`src/rtl/muldiv_unit.sv`:
```
// Iterative multiply/divide unit with architectural HI/LO registers.
//
// MULT/MULTU/DIV/DIVU run for a fixed 33 cycles: 32 RUN iterations, then one
// FINISH cycle that writes HI/LO and pulses done. MTHI/MTLO write HI/LO in a
// single cycle. Requests arriving while busy are dropped.
//
// Ports:
//   clk      rising-edge clock
//   reset_n  asynchronous active-low reset
//   start    one-cycle request strobe
//   ALUCtrl  10001 MULT, 10010 MULTU, 10011 DIV, 10100 DIVU, 10101 MTHI, 10110 MTLO
//   a, b     rs / rt operands
//   busy     high while a MULT/DIV is in flight
//   done     one-cycle pulse when HI/LO receive a MULT/DIV result
//   hi, lo   HI and LO registers
`timescale 1ns/1ps
module muldiv_unit #(
    parameter int unsigned WIDTH = 32,
    parameter int unsigned ITER  = 32
) (
    input  logic             clk,
    input  logic             reset_n,
    input  logic             start,
    input  logic [4:0]       ALUCtrl,
    input  logic [WIDTH-1:0] a,
    input  logic [WIDTH-1:0] b,
    output logic             busy,
    output logic             done,
    output logic [WIDTH-1:0] hi,
    output logic [WIDTH-1:0] lo
);

    localparam int unsigned     CntW    = (ITER > 1) ? $clog2(ITER) : 1;
    localparam logic [CntW-1:0] CntLast = CntW'(ITER - 1);

    localparam logic [4:0] OpMult  = 5'b10001;
    localparam logic [4:0] OpMultu = 5'b10010;
    localparam logic [4:0] OpDiv   = 5'b10011;
    localparam logic [4:0] OpDivu  = 5'b10100;
    localparam logic [4:0] OpMthi  = 5'b10101;
    localparam logic [4:0] OpMtlo  = 5'b10110;

    typedef enum logic [1:0] {StIdle, StRun, StFinish} state_e;

    state_e             state_q, state_d;
    logic [CntW-1:0]    cnt_q, cnt_d;
    logic               is_div_q, is_div_d;
    logic               res_neg_q, res_neg_d;   // product / quotient needs negating
    logic               rem_neg_q, rem_neg_d;   // remainder needs negating
    logic [WIDTH-1:0]   opnd_q, opnd_d;         // multiplicand or divisor magnitude
    logic [2*WIDTH-1:0] acc_q, acc_d;           // product; low half is multiplier/quotient
    logic [WIDTH-1:0]   rem_q, rem_d;
    logic [WIDTH-1:0]   hi_q, hi_d;
    logic [WIDTH-1:0]   lo_q, lo_d;
    logic               done_q, done_d;

    // Request decode and operand magnitudes
    logic             is_mul_op, is_div_op, is_signed_op;
    logic             a_neg, b_neg;
    logic [WIDTH-1:0] mag_a, mag_b;

    assign is_mul_op    = (ALUCtrl == OpMult) || (ALUCtrl == OpMultu);
    assign is_div_op    = (ALUCtrl == OpDiv) || (ALUCtrl == OpDivu);
    assign is_signed_op = (ALUCtrl == OpMult) || (ALUCtrl == OpDiv);
    assign a_neg        = is_signed_op & a[WIDTH-1];
    assign b_neg        = is_signed_op & b[WIDTH-1];
    assign mag_a        = a_neg ? -a : a;
    assign mag_b        = b_neg ? -b : b;

    // One shift-add multiply step
    logic [WIDTH:0] mul_sum;
    assign mul_sum = {1'b0, acc_q[2*WIDTH-1:WIDTH]}
                   + (acc_q[0] ? {1'b0, opnd_q} : {(WIDTH+1){1'b0}});

    // One restoring-divide step on a 33-bit partial remainder
    logic [WIDTH:0]   div_shift;
    logic [WIDTH-1:0] div_diff;
    logic             div_fits;
    assign div_shift = {rem_q, acc_q[WIDTH-1]};
    assign div_fits  = div_shift >= {1'b0, opnd_q};
    // Only taken when it fits, so the result is below the divisor and the low bits suffice.
    assign div_diff  = div_shift[WIDTH-1:0] - opnd_q;

    // Sign correction applied in FINISH
    logic [2*WIDTH-1:0] prod_fix;
    logic [WIDTH-1:0]   quot_fix, rem_fix;
    assign prod_fix = res_neg_q ? -acc_q : acc_q;
    assign quot_fix = res_neg_q ? -acc_q[WIDTH-1:0] : acc_q[WIDTH-1:0];
    assign rem_fix  = rem_neg_q ? -rem_q : rem_q;

    always_comb begin
        state_d   = state_q;
        cnt_d     = cnt_q;
        is_div_d  = is_div_q;
        res_neg_d = res_neg_q;
        rem_neg_d = rem_neg_q;
        opnd_d    = opnd_q;
        acc_d     = acc_q;
        rem_d     = rem_q;
        hi_d      = hi_q;
        lo_d      = lo_q;
        done_d    = 1'b0;

        unique case (state_q)
            StIdle: begin
                if (start) begin
                    if (is_mul_op) begin
                        is_div_d  = 1'b0;
                        opnd_d    = mag_a;
                        acc_d     = {{WIDTH{1'b0}}, mag_b};
                        rem_d     = '0;
                        res_neg_d = a_neg ^ b_neg;
                        rem_neg_d = 1'b0;
                        cnt_d     = '0;
                        state_d   = StRun;
                    end else if (is_div_op) begin
                        is_div_d  = 1'b1;
                        opnd_d    = mag_b;
                        acc_d     = {{WIDTH{1'b0}}, mag_a};
                        rem_d     = '0;
                        // With b==0 the divider yields all-ones / |a|; suppressing the
                        // quotient sign keeps lo=FFFF..F and the remainder sign restores a.
                        res_neg_d = (a_neg ^ b_neg) & (|b);
                        rem_neg_d = a_neg;
                        cnt_d     = '0;
                        state_d   = StRun;
                    end else if (ALUCtrl == OpMthi) begin
                        hi_d = a;
                    end else if (ALUCtrl == OpMtlo) begin
                        lo_d = a;
                    end
                end
            end
            StRun: begin
                cnt_d = cnt_q + 1'b1;
                if (is_div_q) begin
                    rem_d = div_fits ? div_diff : div_shift[WIDTH-1:0];
                    acc_d = {acc_q[2*WIDTH-1:WIDTH], acc_q[WIDTH-2:0], div_fits};
                end else begin
                    acc_d = {mul_sum, acc_q[WIDTH-1:1]};
                end
                if (cnt_q == CntLast) begin
                    state_d = StFinish;
                end
            end
            StFinish: begin
                if (is_div_q) begin
                    hi_d = rem_fix;
                    lo_d = quot_fix;
                end else begin
                    hi_d = prod_fix[2*WIDTH-1:WIDTH];
                    lo_d = prod_fix[WIDTH-1:0];
                end
                done_d  = 1'b1;
                state_d = StIdle;
            end
            default: begin
                state_d = StIdle;
            end
        endcase
    end

    always_ff @(posedge clk or negedge reset_n) begin
        if (!reset_n) begin
            state_q   <= StIdle;
            cnt_q     <= '0;
            is_div_q  <= 1'b0;
            res_neg_q <= 1'b0;
            rem_neg_q <= 1'b0;
            opnd_q    <= '0;
            acc_q     <= '0;
            rem_q     <= '0;
            hi_q      <= '0;
            lo_q      <= '0;
            done_q    <= 1'b0;
        end else begin
            state_q   <= state_d;
            cnt_q     <= cnt_d;
            is_div_q  <= is_div_d;
            res_neg_q <= res_neg_d;
            rem_neg_q <= rem_neg_d;
            opnd_q    <= opnd_d;
            acc_q     <= acc_d;
            rem_q     <= rem_d;
            hi_q      <= hi_d;
            lo_q      <= lo_d;
            done_q    <= done_d;
        end
    end

    assign busy = (state_q != StIdle);
    assign done = done_q;
    assign hi   = hi_q;
    assign lo   = lo_q;

endmodule

```
`config.mk`:
```
export PLATFORM = asap7
export DESIGN_NAME = muldiv_unit
export DESIGN_NICKNAME = d
export VERILOG_FILES = /design/src/rtl/muldiv_unit.sv
export SDC_FILE = /design/constraint.sdc
export NUM_CORES = 1
export LEC_CHECK = 0
export ABC_AREA = 1
export BUFFER_PORTS_ARGS = -buffer_cell BUFx2_ASAP7_75t_R
export CORE_MARGIN = 1
export CORE_UTILIZATION = 50
export CORNER = WC
export CTS_CLUSTER_DIAMETER = 25
export DETAILED_ROUTE_END_ITERATION = 12
export GPL_TIMING_DRIVEN = 0
export PLACE_DENSITY = 0.69
export SLEW_MARGIN = 10
export SYNTH_ARGS = -nofsm -noshare
export SYNTH_HDL_FRONTEND = slang
export SYNTH_SLANG_ARGS = --single-unit
```
`constraint.sdc`:
```
# times in ps, capacitances in fF
create_clock -name clk -period 1000 [get_ports clk]
set_input_delay 50 -clock clk [delete_from_list [all_inputs] [get_ports clk]]
set_output_delay 50 -clock clk [all_outputs]
set_load 2 [all_outputs]
```
After elaboration in Yosys (flattened, before gate mapping)
Cells that the tools add are included.
{"block": "totals", "regBits": 203, "in_bits": 72, "word_cells": 108}
{"block": "op_classes", "n_addsub": 8, "n_lt_le_gt_ge": 1, "n_eq_ne": 19, "mux": 48, "bitwise": 4, "n_reduce_logical": 16}
{"op": "$mux W32", "count": 23}
{"op": "$mux W64", "count": 5}
{"op": "$pmux W32 S2", "count": 3}
{"op": "$neg A32 Y32", "count": 4}
{"op": "$pmux W64 S2", "count": 1}
{"op": "$neg A64 Y64", "count": 1}
{"op": "$eq A5 B5 Y1 const B", "count": 7}
{"op": "$add A32 B32 Y33", "count": 1}
{"op": "$ge A33 B32 Y1", "count": 1}
{"op": "$reduce_or A32 Y1", "count": 1}
{"op": "$sub A32 B32 Y32", "count": 1}
{"op": "$ne A2 B2 Y1 const B", "count": 9}
{"op": "$mux W5", "count": 3}
{"op": "$pmux W5 S2", "count": 1}
{"op": "$reduce_and A3 Y1", "count": 3}
{"op": "$mux W2", "count": 4}
{"op": "$reduce_and A4 Y1", "count": 2}
{"op": "$reduce_bool A2 Y1", "count": 4}
{"op": "$mux W1", "count": 7}
{"op": "$reduce_and A6 Y1", "count": 1}
{"op": "$add A5 B1 Y5 const B", "count": 1}
{"op": "$reduce_and A5 Y1", "count": 1}
{"op": "$pmux W2 S2", "count": 1}
{"op": "$and A1 B1 Y1", "count": 3}
{"op": "6 further kinds", "count": 8}

Longest topological paths before layout
Gate-level depths: netlist of run 1.
{"block": "logic_depth", "ltp_word": 8, "ltp_mapped": 16}

Least setup slack after synthesis of run 1
No wires, ideal clock.
{"block": "synth_timing", "path_kind": "register -> register", "start": "register acc_q[0]", "end": "register hi_q[9], in the netlist hi[9]", "setup_ps": 38.8, "arrival_ps": 536.3, "setup_slack_ps": 424.9, "path_stages_with_launch": 12, "n_path_buf": 0, "synth_period_minus_slack_ps": 575.1, "cell_sequence": "DFFASRHQNx1 NAND2x2 NOR3x1 NAND3x1 NOR2x1 NAND2x2 NOR2x1 NOR2x1 NOR2x1 XOR2x2 AOI21x1 OAI21x1"}
{"block": "synth_between", "elab_chain_cells": 4}
{"element": "start, declared", "line_no": "51", "rtl": "logic [2*WIDTH-1:0] acc_q, acc_d;"}
{"element": "start signal, assigned", "line_no": "171", "rtl": "acc_q <= '0;"}
{"element": "start signal, assigned", "line_no": "183", "rtl": "acc_q <= acc_d;"}
{"element": "$neg A64 Y64", "line_no": "87", "rtl": "assign prod_fix = res_neg_q ? -acc_q : acc_q;"}
{"element": "$mux W64", "line_no": "87"}
{"element": "$mux W32", "line_no": "147", "rtl": "if (is_div_q) begin"}
{"element": "$pmux W32 S2", "line_no": "104", "rtl": "unique case (state_q)"}
{"element": "end signal, assigned", "line_no": "185", "rtl": "hi_q <= hi_d;"}
{"element": "end, declared", "line_no": "53", "rtl": "logic [WIDTH-1:0] hi_q, hi_d;"}
No other way between the ends.
A chain may end at the register's enable or synchronous reset.

Worst setup path after layout of run 1
Same ends and word-level chain as after synthesis.

==> qor.log, run 1 <==
INFO  cells_and_area final_cells=3569
INFO  setup_path     crit_path_start_kind=register
INFO  cells_and_area antennaDiodeCount=0
INFO  synth          post_synth_num_cell_types=48
INFO  synth          synth.ff_latch_count=203
INFO  clocking       clock_tree.htree_level_count=1
INFO  placement      final_replace_weighted_congestion=0.680
INFO  cells_and_area final_layout_size_suffix_gt1_share=24.3%
INFO  clocking       cts-buffers-inserted=15
INFO  clocking       cts-root-buf=BUFx8
INFO  detailed_routing wl_per_cell=3.09um
INFO  setup_path     crit_path_end=hi[9]
INFO  floorplan      coreArea=663um2
INFO  synth          syn_area_per_cell=0.114um2
INFO  synth          synthCells=2945
INFO  detailed_routing highest-signal-layer=M6
INFO  setup_path     timing.critical_path.required=1091ps
INFO  timing         hold_violations=0
INFO  detailed_routing route.m3.wl=5240um
INFO  floorplan      floorplan.io_pins=138
INFO  floorplan      placement_rows=95
INFO  detailed_routing route.detailed.vias_per_inst=8.09
INFO  placement      placed_cells=3525
INFO  detailed_routing remaining_drc_errors=0
INFO  synth          synth-main-ff-cell=DFFASRHQNx1
INFO  floorplan      y_dimension_of_the_die=27.9um
INFO  placement      buffer_ports.inserted=137
INFO  clocking       cts-resized-gates=0
INFO  timing         timing.clock.skew=13.0ps
INFO  global_route   gr-usage-all-layers=16.6%
INFO  timing         min_period_over_period=74.1%
INFO  timing         grt_setup_unrepaired=no
INFO  clocking       tritoncts=built
INFO  floorplan      start_util=50.6%
INFO  floorplan      die-width=27.9um
INFO  cells_and_area design.final.nets=3396
INFO  setup_path     critPathKind=register to register
INFO  floorplan      area_of_the_die=779um2
INFO  detailed_routing first_pass_iters=4
INFO  pwr            ir_drop=2.32mV
INFO  timing         setup_violations=0
INFO  hold_path      min-delay-path-class=primary input to register
INFO  setup_path     worst-r2r-setup-slack=259ps
INFO  detailed_routing detail_route.iter0.violations=595
INFO  cells_and_area areaGrowthSynthToFinish=10.3%
INFO  setup_path     crit_path_max_fanout=6
INFO  global_route   maximum_number_of_pins_on_one_net_before_global_route_repair=66
INFO  synth          yosys_warnings=1
INFO  detailed_routing dr_wl_m4=1950um
INFO  clocking       cts_buffer_depth=3
INFO  detailed_routing wire_length_on_m2=3530um
INFO  timing         totalNegativeSetupSlack=0ps
INFO  setup_path     timing.reg2reg.worst_path_depth=11
INFO  detailed_routing ant_nets=0
INFO  detailed_routing finalWirelength=11000um
INFO  cells_and_area final_common_cell=INVx1
INFO  timing         pins_over_slew_limit=0
INFO  placement      dpl.hpwl=9350um
INFO  run_status     status=finished, final reports clean
INFO  detailed_routing vias=28889
INFO  pwr            pwr_density_cell=5690nW/um2
INFO  pwr            static-leakage-power=3700nW
INFO  timing         slew_headroom=27.9%
INFO  clocking       cts.reportedPaths.clkPinSlew=21ps
INFO  timing         layout_min_cycle_time=741ps
INFO  clocking       worst_skew_pair.late_latency=126ps
INFO  clocking       numClockSinks=203
INFO  setup_path     worst_setup_end_kind=register
INFO  timing         worst_pin_slew=231ps
INFO  global_route   overflow=0
INFO  setup_path     reg2reg_to=hi[9]
INFO  setup_path     startpoint=acc_q[0]
INFO  synth          synth_area=336um2
INFO  timing         worst_hold_slack=4.14ps
INFO  job            number_of_maximum_capacitance_constraint_violations=0
INFO  synth          synth_async_sr_flop_share=100%
INFO  global_route   first_global_vias=24747
INFO  cells_and_area final_cell_mix=452 x INVx1, 290 x NOR2x1, 274 x OAI21x1, 270 x NAND2x1, 253 x BUFx2
INFO  global_route   first_pass_grt_wire_length=15500um
INFO  synth          synth_seq_area_share=22.9%
INFO  timing         timing.fmax=1350MHz
INFO  setup_path     worst-endpoint-arrival=832ps
INFO  setup_path     rr_startpoint=acc_q[0]
[synthesized netlist by cell type (4+ instances only)]
master	number	area [um2]
OA22x2	17	2.48
NOR2x1	290	25.4
AO32x1	6	0.700
AO22x1	46	6.04
AND5x1	4	0.467
AND4x1	44	4.49
OR2x2	15	1.31
DFFASRHQNx1	203	77.0
OA21x2	68	6.94
OAI21x1	274	32.0
BUFx3	25	2.19
OR4x1	5	0.510
AND2x2	235	20.6
OR3x1	44	3.85
NAND2x2	5	0.729
INVx1	452	19.8
XNOR2x2	26	4.17
NOR3x1	30	4.81
NAND3x1	34	5.45
AOI21x1	181	21.1
AO221x1	13	1.90
XOR2x2	102	16.4
XNOR2x1	12	2.10
MAJx2	8	1.05
INVx2	11	0.642
AOI22x1	46	6.71
NAND2x1	270	23.6
BUFx2	96	7.00
OAI22x1	20	2.92
AO21x1	220	19.2
AND3x1	117	10.2
[state kept, by name (all words and copies together), names as in the netlist]
name and count:
acc_q 64, cnt_q 5, lo 32, opnd_q 32, res_neg_q 1, state_q 2, rem_q 32, done 1
rem_neg_q 1, hi 32, is_div_q 1
[power breakdown]
part / internal, mW / switching [mW] / total [mW]
combinational: 0.627 / 0.896 / 1.53
sequential: 0.307 / 0.111 / 0.419
clock: 0.0851 / 0.0754 / 0.161
[cell type report]
class / instances / area [um2]
Inverter: 465 / 20.6
Buffer: 128 / 10.3
Multi-Input combinational cell: 2148 / 228
Clock buffer: 20 / 5.07
Tie cell: 203 / 8.88
Fill cell: 3730 / 293
Clock inverter: 5 / 0.787
Timing Repair Buffer: 159 / 12.8
Sequential cell: 203 / 77.0
Tap cell: 238 / 6.94
[routing by layer]
layer  track usage (%)  vias up
M7                   0        -
M5                2.76        4
M2                37.7    15869
M3                33.5     2581
M1                   -    10197
M6                   0        0
M4                7.44      238
[through the flow]
| step | util [%] | setup WS (ps) | power, mW | instance area, um2 |
|---|---|---|---|---|
| after floorplan | - | 425 | 1.64 | 344 |
| final | 55.8 | 259 | 2.11 | 370 |
| after global placement | 54.5 | 273 | 1.90 | 361 |
| after global routing | 55.8 | 259 | 2.16 | 370 |
| after detailed placement | 54.7 | 292 | 1.91 | 363 |
| after CTS | 55.8 | 292 | 2.08 | 370 |
[how the worst min path moves through the flow]
stage              from    endpoint  slack [ps]  cells after the start
2_1_floorplan   reset_n    acc_q[0]          22                      0
3_3_place_gp   cnt_q[4]    cnt_q[4]          82                      1
3_5_place_dp    reset_n   acc_q[45]          61                      1
4_1_cts           a[29]  opnd_q[29]         0.4                      5
5_1_grt           a[29]  opnd_q[29]         0.8                      5
6_report          a[29]   acc_q[29]           4                      5
[critical path, cell delays in order, from the launching register on]
cell and delay [ps]:
DFFASRHQNx1 150, NAND2x2 72, NOR3x1 55, NAND3x1 68
NOR2x1 66, NAND2x2 50, NOR2x1 46, NOR2x1 53
NOR2x1 31, XOR2x2 58, AOI21x1 24, OAI21x1 26
[kinds of logic (layout without fill, tap and decap cells)]
family,Yosys count,in the layout,synth area share [%]
xor gates and xnor gates,142,142,6.85
adders and majority gates,9,9,0.374
and+or+nand+nor,1097,1097,30.4
DFF,203,203,22.9
AOI/OAI and AO/OA,900,900,30.2
buffers and inverters,593,777,9.21
other,1,203,0.0130
[repair_timing]
action                                  4_1_cts  5_1_grt
hold endpoints to repair                     93        0
hold buffers                                 19        0
setup buffers                                 0        0
endpoints found under the setup margin        0        0
Power figures use the tool's default switching activity.
==> inputs of run 2 (changes only) <==
- clock period: 1000 -> 710 ps (I/O delays scaled with it)
==> run 2 against run 1 <==
Flip-flop and latch count did not move; critical endpoint is now rem_q[22]; combinational power rose by 41%; design area rose by 0.71%; power rose by 41%; via count rose by 0.32%; core utilization rose by 0.40 points; sequential power rose by 40%; critical path depth rose by 3; clock power rose by 40%; final cell count rose by 0.98%.
==> qor.log, run 2 (synthesis gave the netlist of run 1 again) <==
INFO  placement      dpl.hpwl=9350um [unchanged]
INFO  timing         grt_setup_unrepaired=no [unchanged]
INFO  setup_path     critPathKind=register to register [unchanged]
INFO  placement      buffer_ports.inserted=137 [unchanged]
INFO  clocking       cts-root-buf=BUFx8 [unchanged]
INFO  pwr            power_switching=1.53mW [was 1.08 mW]
INFO  floorplan      start_util=50.6% [unchanged]
INFO  setup_path     path_buf_inv=3 [was 0]
INFO  pwr            clock_power_share=7.6% [about the same]
INFO  setup_path     crit_path_start_kind=register [unchanged]
INFO  floorplan      die-width=27.9um [unchanged]
INFO  cells_and_area antennaDiodeCount=0 [unchanged]
INFO  setup_path     cp_cell_sequence=INVx1 -> NOR2x1 -> NOR2x1 -> AND2x2 -> NAND2x1 -> NOR2x1 -> AND3x1 -> NAND2x1 -> OAI21x1 -> AOI21x1 -> INVx2 -> BUFx6f -> OAI21x1 -> OAI21x1 [was NAND2x2 -> NOR3x1 -> NAND3x1 -> NOR2x1 -> NAND2x2 -> NOR2x1 -> NOR2x1 -> NOR2x1 -> XOR2x2 -> AOI21x1 -> OAI21x1]
INFO  clocking       cts-resized-gates=0 [unchanged]
INFO  global_route   global_route.usage.m4=7.38% [was 7.44%]
INFO  cells_and_area final_common_cell=INVx1 [unchanged]
INFO  global_route   grt_use_m3=33.7% [was 33.5%]
INFO  floorplan      area_of_the_die=779um2 [unchanged]
INFO  timing         min_period_over_period=97.6% [was 74.1%]
INFO  placement      placed_cells=3525 [unchanged]
INFO  floorplan      y_dimension_of_the_die=27.9um [unchanged]
INFO  setup_path     crit_path_max_fanout=10 [was 6]
INFO  timing         timing.clock.skew=11.9ps [was 13.0 ps]
INFO  cells_and_area final_cells=3604 [was 3569]
INFO  detailed_routing finalWirelength=11000um [about the same]
INFO  setup_path     cp_delay_by_family_top=simple AND/OR/NAND/NOR gates [unchanged]
INFO  pwr            sw_ratio=51.3% [was 51.4%]
INFO  timing         finalWorstSetupSlack=17.2ps [was 259 ps]
INFO  floorplan      placement_rows=95 [unchanged]
INFO  global_route   grt_use_m2=37.7% [about the same]
INFO  timing         pins_over_slew_limit=0 [unchanged]
INFO  cells_and_area areaGrowthSynthToFinish=11.0% [was 10.3%]
INFO  timing         setup_violations=0 [unchanged]
INFO  detailed_routing route.detailed.vias_per_inst=8.04 [was 8.09]
INFO  pwr            p_seq_share=19.8% [was 19.9%]
INFO  detailed_routing detail_route.iter0.violations=593 [was 595]
INFO  cells_and_area max_flop_register=acc_q [unchanged]
INFO  global_route   first_global_vias=24941 [was 24747]
INFO  global_route   overflow=0 [unchanged]
INFO  job            number_of_maximum_capacitance_constraint_violations=0 [unchanged]
INFO  global_route   grt-busiest-layer=M2 [unchanged]
INFO  run_status     status=finished, final reports clean [unchanged]
INFO  detailed_routing wl_per_cell=3.07um [was 3.09 um]
INFO  cells_and_area final_core_utilization=56.2% [was 55.8%]
INFO  global_route   first_pass_grt_wire_length=15500um [about the same]
INFO  placement      worst_slack_after_detailed_placement=1.63ps [was 292 ps]
INFO  timing         hold_violations=0 [unchanged]
INFO  cells_and_area design.final.nets=3431 [was 3396]
INFO  detailed_routing first_pass_iters=4 [unchanged]
INFO  cells_and_area final_layout_size_suffix_gt1_share=25.1% [was 24.3%]
INFO  timing         slew_headroom=24.7% [was 27.9%]
INFO  floorplan      floorplan.io_pins=138 [unchanged]
INFO  cells_and_area largest_reg_flops=64 [unchanged]
INFO  clocking       cts.reportedPaths.clkPinSlew=21ps [about the same]
INFO  setup_path     worst_path_largest_cell_delay=128ps [was 150 ps]
INFO  hold_path      min-delay-path-class=primary input to register [unchanged]
INFO  global_route   gr-usage-all-layers=16.7% [was 16.6%]
INFO  clocking       numClockSinks=203 [unchanged]
INFO  pwr            static-leakage-power=3740nW [was 3700 nW]
INFO  cells_and_area sequential_cell_area=77.0um2 [unchanged]
INFO  setup_path     worst-endpoint-arrival=779ps [was 832 ps]
INFO  setup_path     worst_setup_end_kind=register [unchanged]
INFO  cells_and_area final_cell_mix=452 x INVx1, 290 x NOR2x1, 287 x BUFx2, 274 x OAI21x1, 270 x NAND2x1 [was 452 x INVx1, 290 x NOR2x1, 274 x OAI21x1, 270 x NAND2x1, 253 x BUFx2]
INFO  detailed_routing vias=28981 [was 28889]
INFO  clocking       clock_tree.htree_level_count=1 [unchanged]
INFO  cells_and_area multiInputGateArea=228um2 [unchanged]
INFO  timing         worst_pin_slew=241ps [was 231 ps]
INFO  setup_path     timing.critical_path.required=796ps [was 1091 ps]
INFO  timing         timing.fmax=1440MHz [was 1350 MHz]
INFO  pwr            pwr-share-comb=72.6% [was 72.5%]
INFO  pwr            pwr_density_cell=7970nW/um2 [was 5690 nW/um2]
INFO  detailed_routing remaining_drc_errors=0 [unchanged]
INFO  placement      final_replace_weighted_congestion=0.680 [unchanged]
INFO  timing         layout_min_cycle_time=693ps [was 741 ps]
INFO  pwr            ir_drop=3.27mV [was 2.32 mV]
INFO  cells_and_area filler_cell_count=3717 [was 3730]
INFO  clocking       tritoncts=built [unchanged]
INFO  floorplan      coreArea=663um2 [unchanged]
INFO  clocking       worst_skew_pair.late_latency=126ps [about the same]
INFO  setup_path     worst-r2r-setup-slack=17ps [was 259 ps]
INFO  clocking       cts_buffer_depth=3 [unchanged]
INFO  setup_path     slowest_stage=DFFASRHQNx1 [unchanged]
INFO  timing         totalNegativeSetupSlack=0ps [unchanged]
INFO  detailed_routing ant_nets=0 [unchanged]
INFO  clocking       cts-buffers-inserted=15 [unchanged]
INFO  pwr            power.internal=1.44mW [was 1.02 mW]
INFO  global_route   maximum_number_of_pins_on_one_net_before_global_route_repair=66 [unchanged]
## run 2: cell count changes in the layout (fill, tap and decap cells not counted)
cell and delta:
BUFx2 +34, BUFx6f +1
## run 2: repair_timing
item,4_1_cts,5_1_grt
endpoints found under the hold margin,177,0
setup buffers,0,1
endpoints found under the setup margin,0,4
hold buffers,53,0
## run 2: power by group through the flow
stage	clock [mW]	sequential [mW]	combinational (mW)
after CTS	0.226	0.583	2.12
after global placement	0	0.589	2.09
after floorplan	0	0.540	1.76
after global routing	0.234	0.591	2.22
final	0.226	0.587	2.16
after detailed placement	0	0.588	2.11
## run 2: worst paths after layout
| path | startpoint | end | depth (start not counted) |
|---|---|---|---|
| setup / recovery | opnd_q[31] | rem_q[22] | 14 |
| hold / removal | b[13] | opnd_q[13] | 5 |
| setup reg to reg | opnd_q[31] | rem_q[22] | 14 |
| hold reg to reg | lo[27] | lo[27] | 1 |
| max in group asynchronous | reset_n | opnd_q[9] | 6 |
| min in group asynchronous | reset_n | acc_q[34] | 5 |
## run 2: per-layer routing
metal,part of all wire (%),routed length [um],up-vias
M3,48,5260,2615
M2,32,3520,15838
M1,-,-,10267
M5,2.8,310,14
M6,0.14,15,2
M4,18,1940,245
M7,0.063,7,-
## run 2: through the flow
stage	hold WS [ps]	cell area, um2	power [mW]
finish	4.89	373	2.97
global route	1.04	373	3.05
CTS	0.488	373	2.93
detailed placement	46.6	363	2.70
global placement	82.2	361	2.68
floorplan	7.25	344	2.30
## run 2: final cells by class
cell class              instances  share of cell area [%]
plain buffers                 128                    2.77
clock buffers                  20                    1.36
repair buffers                194                    4.14
tie cells                     203                    2.38
multi-input cells            2148                    61.1
inverters                     465                    5.52
well taps                     238                    1.86
clock inverters                 5                   0.211
flip-flops and latches        203                    20.6
## run 2: worst register-to-register path: cells and delay by family, from the launching register on
family,cells,stage delay [ps]
buf+inv,3,182
flops,1,128
compound gates,4,100
simple gates,7,246
==> inputs of run 3 (changes only) <==
- BUFFER_PORTS_ARGS: -buffer_cell BUFx2_ASAP7_75t_R -> -buffer_cell BUFx3_ASAP7_75t_R
- CORE_UTILIZATION: 50 -> 55
- PLACE_DENSITY: 0.69 -> 0.75
==> run 3 against run 2 <==
Clock-buffer cell count stayed put; power is 0.47% higher; hold slack worse by 4.1 ps; final cell count is 1.3% lower; via count is 0.86% higher; setup slack better by 0.92 ps; register-to-register slack hardly changed; clock power hardly changed; critical path depth is 3 lower; wire length is 1.8% lower; first-iteration DRC count is 11% higher.
==> qor.log, run 3 (synthesis gave the netlist of run 1 again) <==
INFO  clocking       cts_buffer_depth=3 [unchanged]
INFO  global_route   grt_use_m3=36.7% [was 33.7%]
INFO  detailed_routing wl_per_cell=3.05um [was 3.07 um]
INFO  cells_and_area final_cells=3557 [was 3604]
INFO  cells_and_area design.final.nets=3441 [was 3431]
INFO  pwr            p_seq_share=19.7% [was 19.8%]
INFO  floorplan      area_of_the_die=713um2 [was 779 um2]
INFO  detailed_routing wire_length_on_m2=3270um [was 3520 um]
INFO  setup_path     worst_setup_end_kind=register [unchanged]
INFO  floorplan      floorplan.io_pins=138 [unchanged]
INFO  cells_and_area final_common_cell=INVx1 [unchanged]
INFO  clocking       cts-buffers-inserted=15 [unchanged]
INFO  timing         grt_setup_unrepaired=no [unchanged]
INFO  pwr            pwr_density_cell=7990nW/um2 [was 7970 nW/um2]
INFO  cells_and_area max_flop_register=acc_q [unchanged]
INFO  pwr            static-leakage-power=3810nW [was 3740 nW]
INFO  global_route   grt-busiest-layer=M2 [unchanged]
INFO  clocking       clock_tree.htree_level_count=1 [unchanged]
INFO  detailed_routing first_pass_iters=5 [was 4]
INFO  setup_path     crit_path_max_fanout=5 [was 10]
INFO  pwr            power_switching=1.52mW [was 1.53 mW]
INFO  pwr            pwr-share-comb=72.7% [was 72.6%]
INFO  pwr            power.total=2.99mW [was 2.97 mW]
INFO  detailed_routing finalWirelength=10900um [was 11000 um]
INFO  global_route   first_global_vias=25438 [was 24941]
INFO  floorplan      placement_rows=91 [was 95]
INFO  global_route   first_pass_grt_wire_length=15500um [about the same]
INFO  job            number_of_maximum_capacitance_constraint_violations=0 [unchanged]
INFO  hold_path      min-delay-path-class=primary input to register [unchanged]
INFO  global_route   gr-usage-all-layers=18.0% [was 16.7%]
INFO  floorplan      coreArea=605um2 [was 663 um2]
INFO  setup_path     crit_path_start_kind=register [unchanged]
INFO  detailed_routing route.detailed.vias_per_inst=8.22 [was 8.04]
INFO  cells_and_area areaGrowthSynthToFinish=11.3% [was 11.0%]
INFO  clocking       cts-root-buf=BUFx8 [unchanged]
INFO  setup_path     worst-endpoint-arrival=776ps [was 779 ps]
INFO  placement      placed_cells=3468 [was 3525]
INFO  global_route   grt_use_m2=39.9% [was 37.7%]
INFO  clocking       worst_skew_pair.late_latency=125ps [was 126 ps]
INFO  timing         hold_violations=0 [unchanged]
INFO  detailed_routing dr_wl_m4=1930um [was 1940 um]
INFO  timing         worst_pin_slew=228ps [was 241 ps]
INFO  detailed_routing ant_nets=0 [unchanged]
INFO  run_status     status=finished, final reports clean [unchanged]
INFO  timing         worst_hold_slack=0.805ps [was 4.89 ps]
INFO  clocking       cts.reportedPaths.clkPinSlew=21ps [about the same]
INFO  floorplan      start_util=55.5% [was 50.6%]
INFO  placement      final_replace_weighted_congestion=0.670 [was 0.680]
INFO  global_route   overflow=0 [unchanged]
INFO  cells_and_area largest_reg_flops=64 [unchanged]
INFO  timing         layout_min_cycle_time=692ps [was 693 ps]
INFO  cells_and_area antennaDiodeCount=0 [unchanged]
INFO  detailed_routing detail_route.iter0.violations=661 [was 593]
INFO  placement      buffer_ports.inserted=137 [unchanged]
INFO  clocking       tritoncts=built [unchanged]
INFO  detailed_routing remaining_drc_errors=0 [unchanged]
INFO  placement      dpl.hpwl=9160um [was 9350 um]
INFO  timing         timing.clock.skew=12.2ps [was 11.9 ps]
INFO  setup_path     timing.critical_path.required=795ps [was 796 ps]
INFO  cells_and_area final_cell_mix=452 x INVx1, 290 x NOR2x1, 274 x OAI21x1, 270 x NAND2x1, 235 x AND2x2 [was 452 x INVx1, 290 x NOR2x1, 287 x BUFx2, 274 x OAI21x1, 270 x NAND2x1]
INFO  global_route   maximum_number_of_pins_on_one_net_before_global_route_repair=77 [was 66]
INFO  timing         setup_violations=0 [unchanged]
INFO  timing         slew_headroom=28.7% [was 24.7%]
INFO  timing         totalNegativeSetupSlack=0ps [unchanged]
INFO  timing         min_period_over_period=97.4% [was 97.6%]
INFO  floorplan      die-width=26.7um [was 27.9 um]
INFO  pwr            ir_drop=3.56mV [was 3.27 mV]
INFO  setup_path     critPathKind=register to register [unchanged]
INFO  global_route   global_route.usage.m4=7.42% [was 7.38%]
INFO  timing         pins_over_slew_limit=0 [unchanged]
INFO  floorplan      y_dimension_of_the_die=26.7um [was 27.9 um]
INFO  timing         timing.fmax=1450MHz [was 1440 MHz]
INFO  pwr            sw_ratio=51.0% [was 51.3%]
INFO  clocking       numClockSinks=203 [unchanged]
INFO  cells_and_area final_layout_size_suffix_gt1_share=25.3% [was 25.1%]
INFO  detailed_routing route.m3.wl=5240um [was 5260 um]
INFO  pwr            clock_power_share=7.6% [about the same]
INFO  cells_and_area filler_cell_count=3283 [was 3717]
INFO  detailed_routing vias=29231 [was 28981]
INFO  pwr            power.internal=1.46mW [was 1.44 mW]
run 3: final timing paths:
kind	from	endpoint	slack (ps)	cells past startpoint
setup / recovery	acc_q[2]	hi[9]	18	11
hold / removal	ALUCtrl[1]	rem_neg_q	0.8	4
setup reg to reg	acc_q[2]	hi[9]	18	11
hold reg to reg	lo[26]	lo[26]	85	1
max in group asynchronous	reset_n	rem_q[5]	519	6
min in group asynchronous	reset_n	lo[26]	8	5
run 3: what timing repair did:
action	in CTS	in global routing
setup buffers	0	1
endpoints found under the setup margin	0	2
hold buffers	64	0
hold endpoints to repair	172	0
run 3: power by group through the flow:
stage               Sequential, mW  Combinational (mW)  Clock (mW)
global placement             0.587                2.09           0
CTS                          0.582                2.13       0.225
detailed placement           0.587                2.12           0
finish                       0.588                2.17       0.227
floorplan                    0.540                1.76           0
global route                 0.591                2.24       0.234
run 3: per-stage QoR:
stage | worst slack, ps | utilization (%) | area, um2
after global placement | 19.9 | 59.8 | 362
after detailed placement | 12.2 | 60.0 | 363
final | 18.2 | 61.7 | 373
after CTS | 7.48 | 61.7 | 373
after global routing | 14.1 | 61.7 | 373
after floorplan | 135 | - | 344
run 3: area by class of cell:
class / count / area [um2] / area share (%)
Sequential cell: 203 / 77.0 / 20.6
Multi-Input combinational cell: 2148 / 228 / 61.0
Inverter: 465 / 20.6 / 5.51
Tap cell: 182 / 5.31 / 1.42
Timing Repair Buffer: 204 / 17.9 / 4.79
Clock buffer: 20 / 5.23 / 1.40
Clock inverter: 4 / 0.612 / 0.164
Tie cell: 203 / 8.88 / 2.38
Buffer: 128 / 10.3 / 2.77
run 3: critical path: stages (launching register included):
cell         delay (ps)
DFFASRHQNx1         118
NAND2x1              68
NOR3x1               53
NAND3x1              64
NOR2x1               62
NAND2x2              51
NOR2x1               47
NOR2x1               50
NOR2x1               29
XOR2x2               56
AOI21x1              24
OAI21x1              24
run 3: metal layers:
metal	part of all wire [%]	up-vias
M1	-	10284
M2	30	15833
M3	48	2839
M4	18	255
M5	3.4	20
M6	0.39	0
M7	0	-
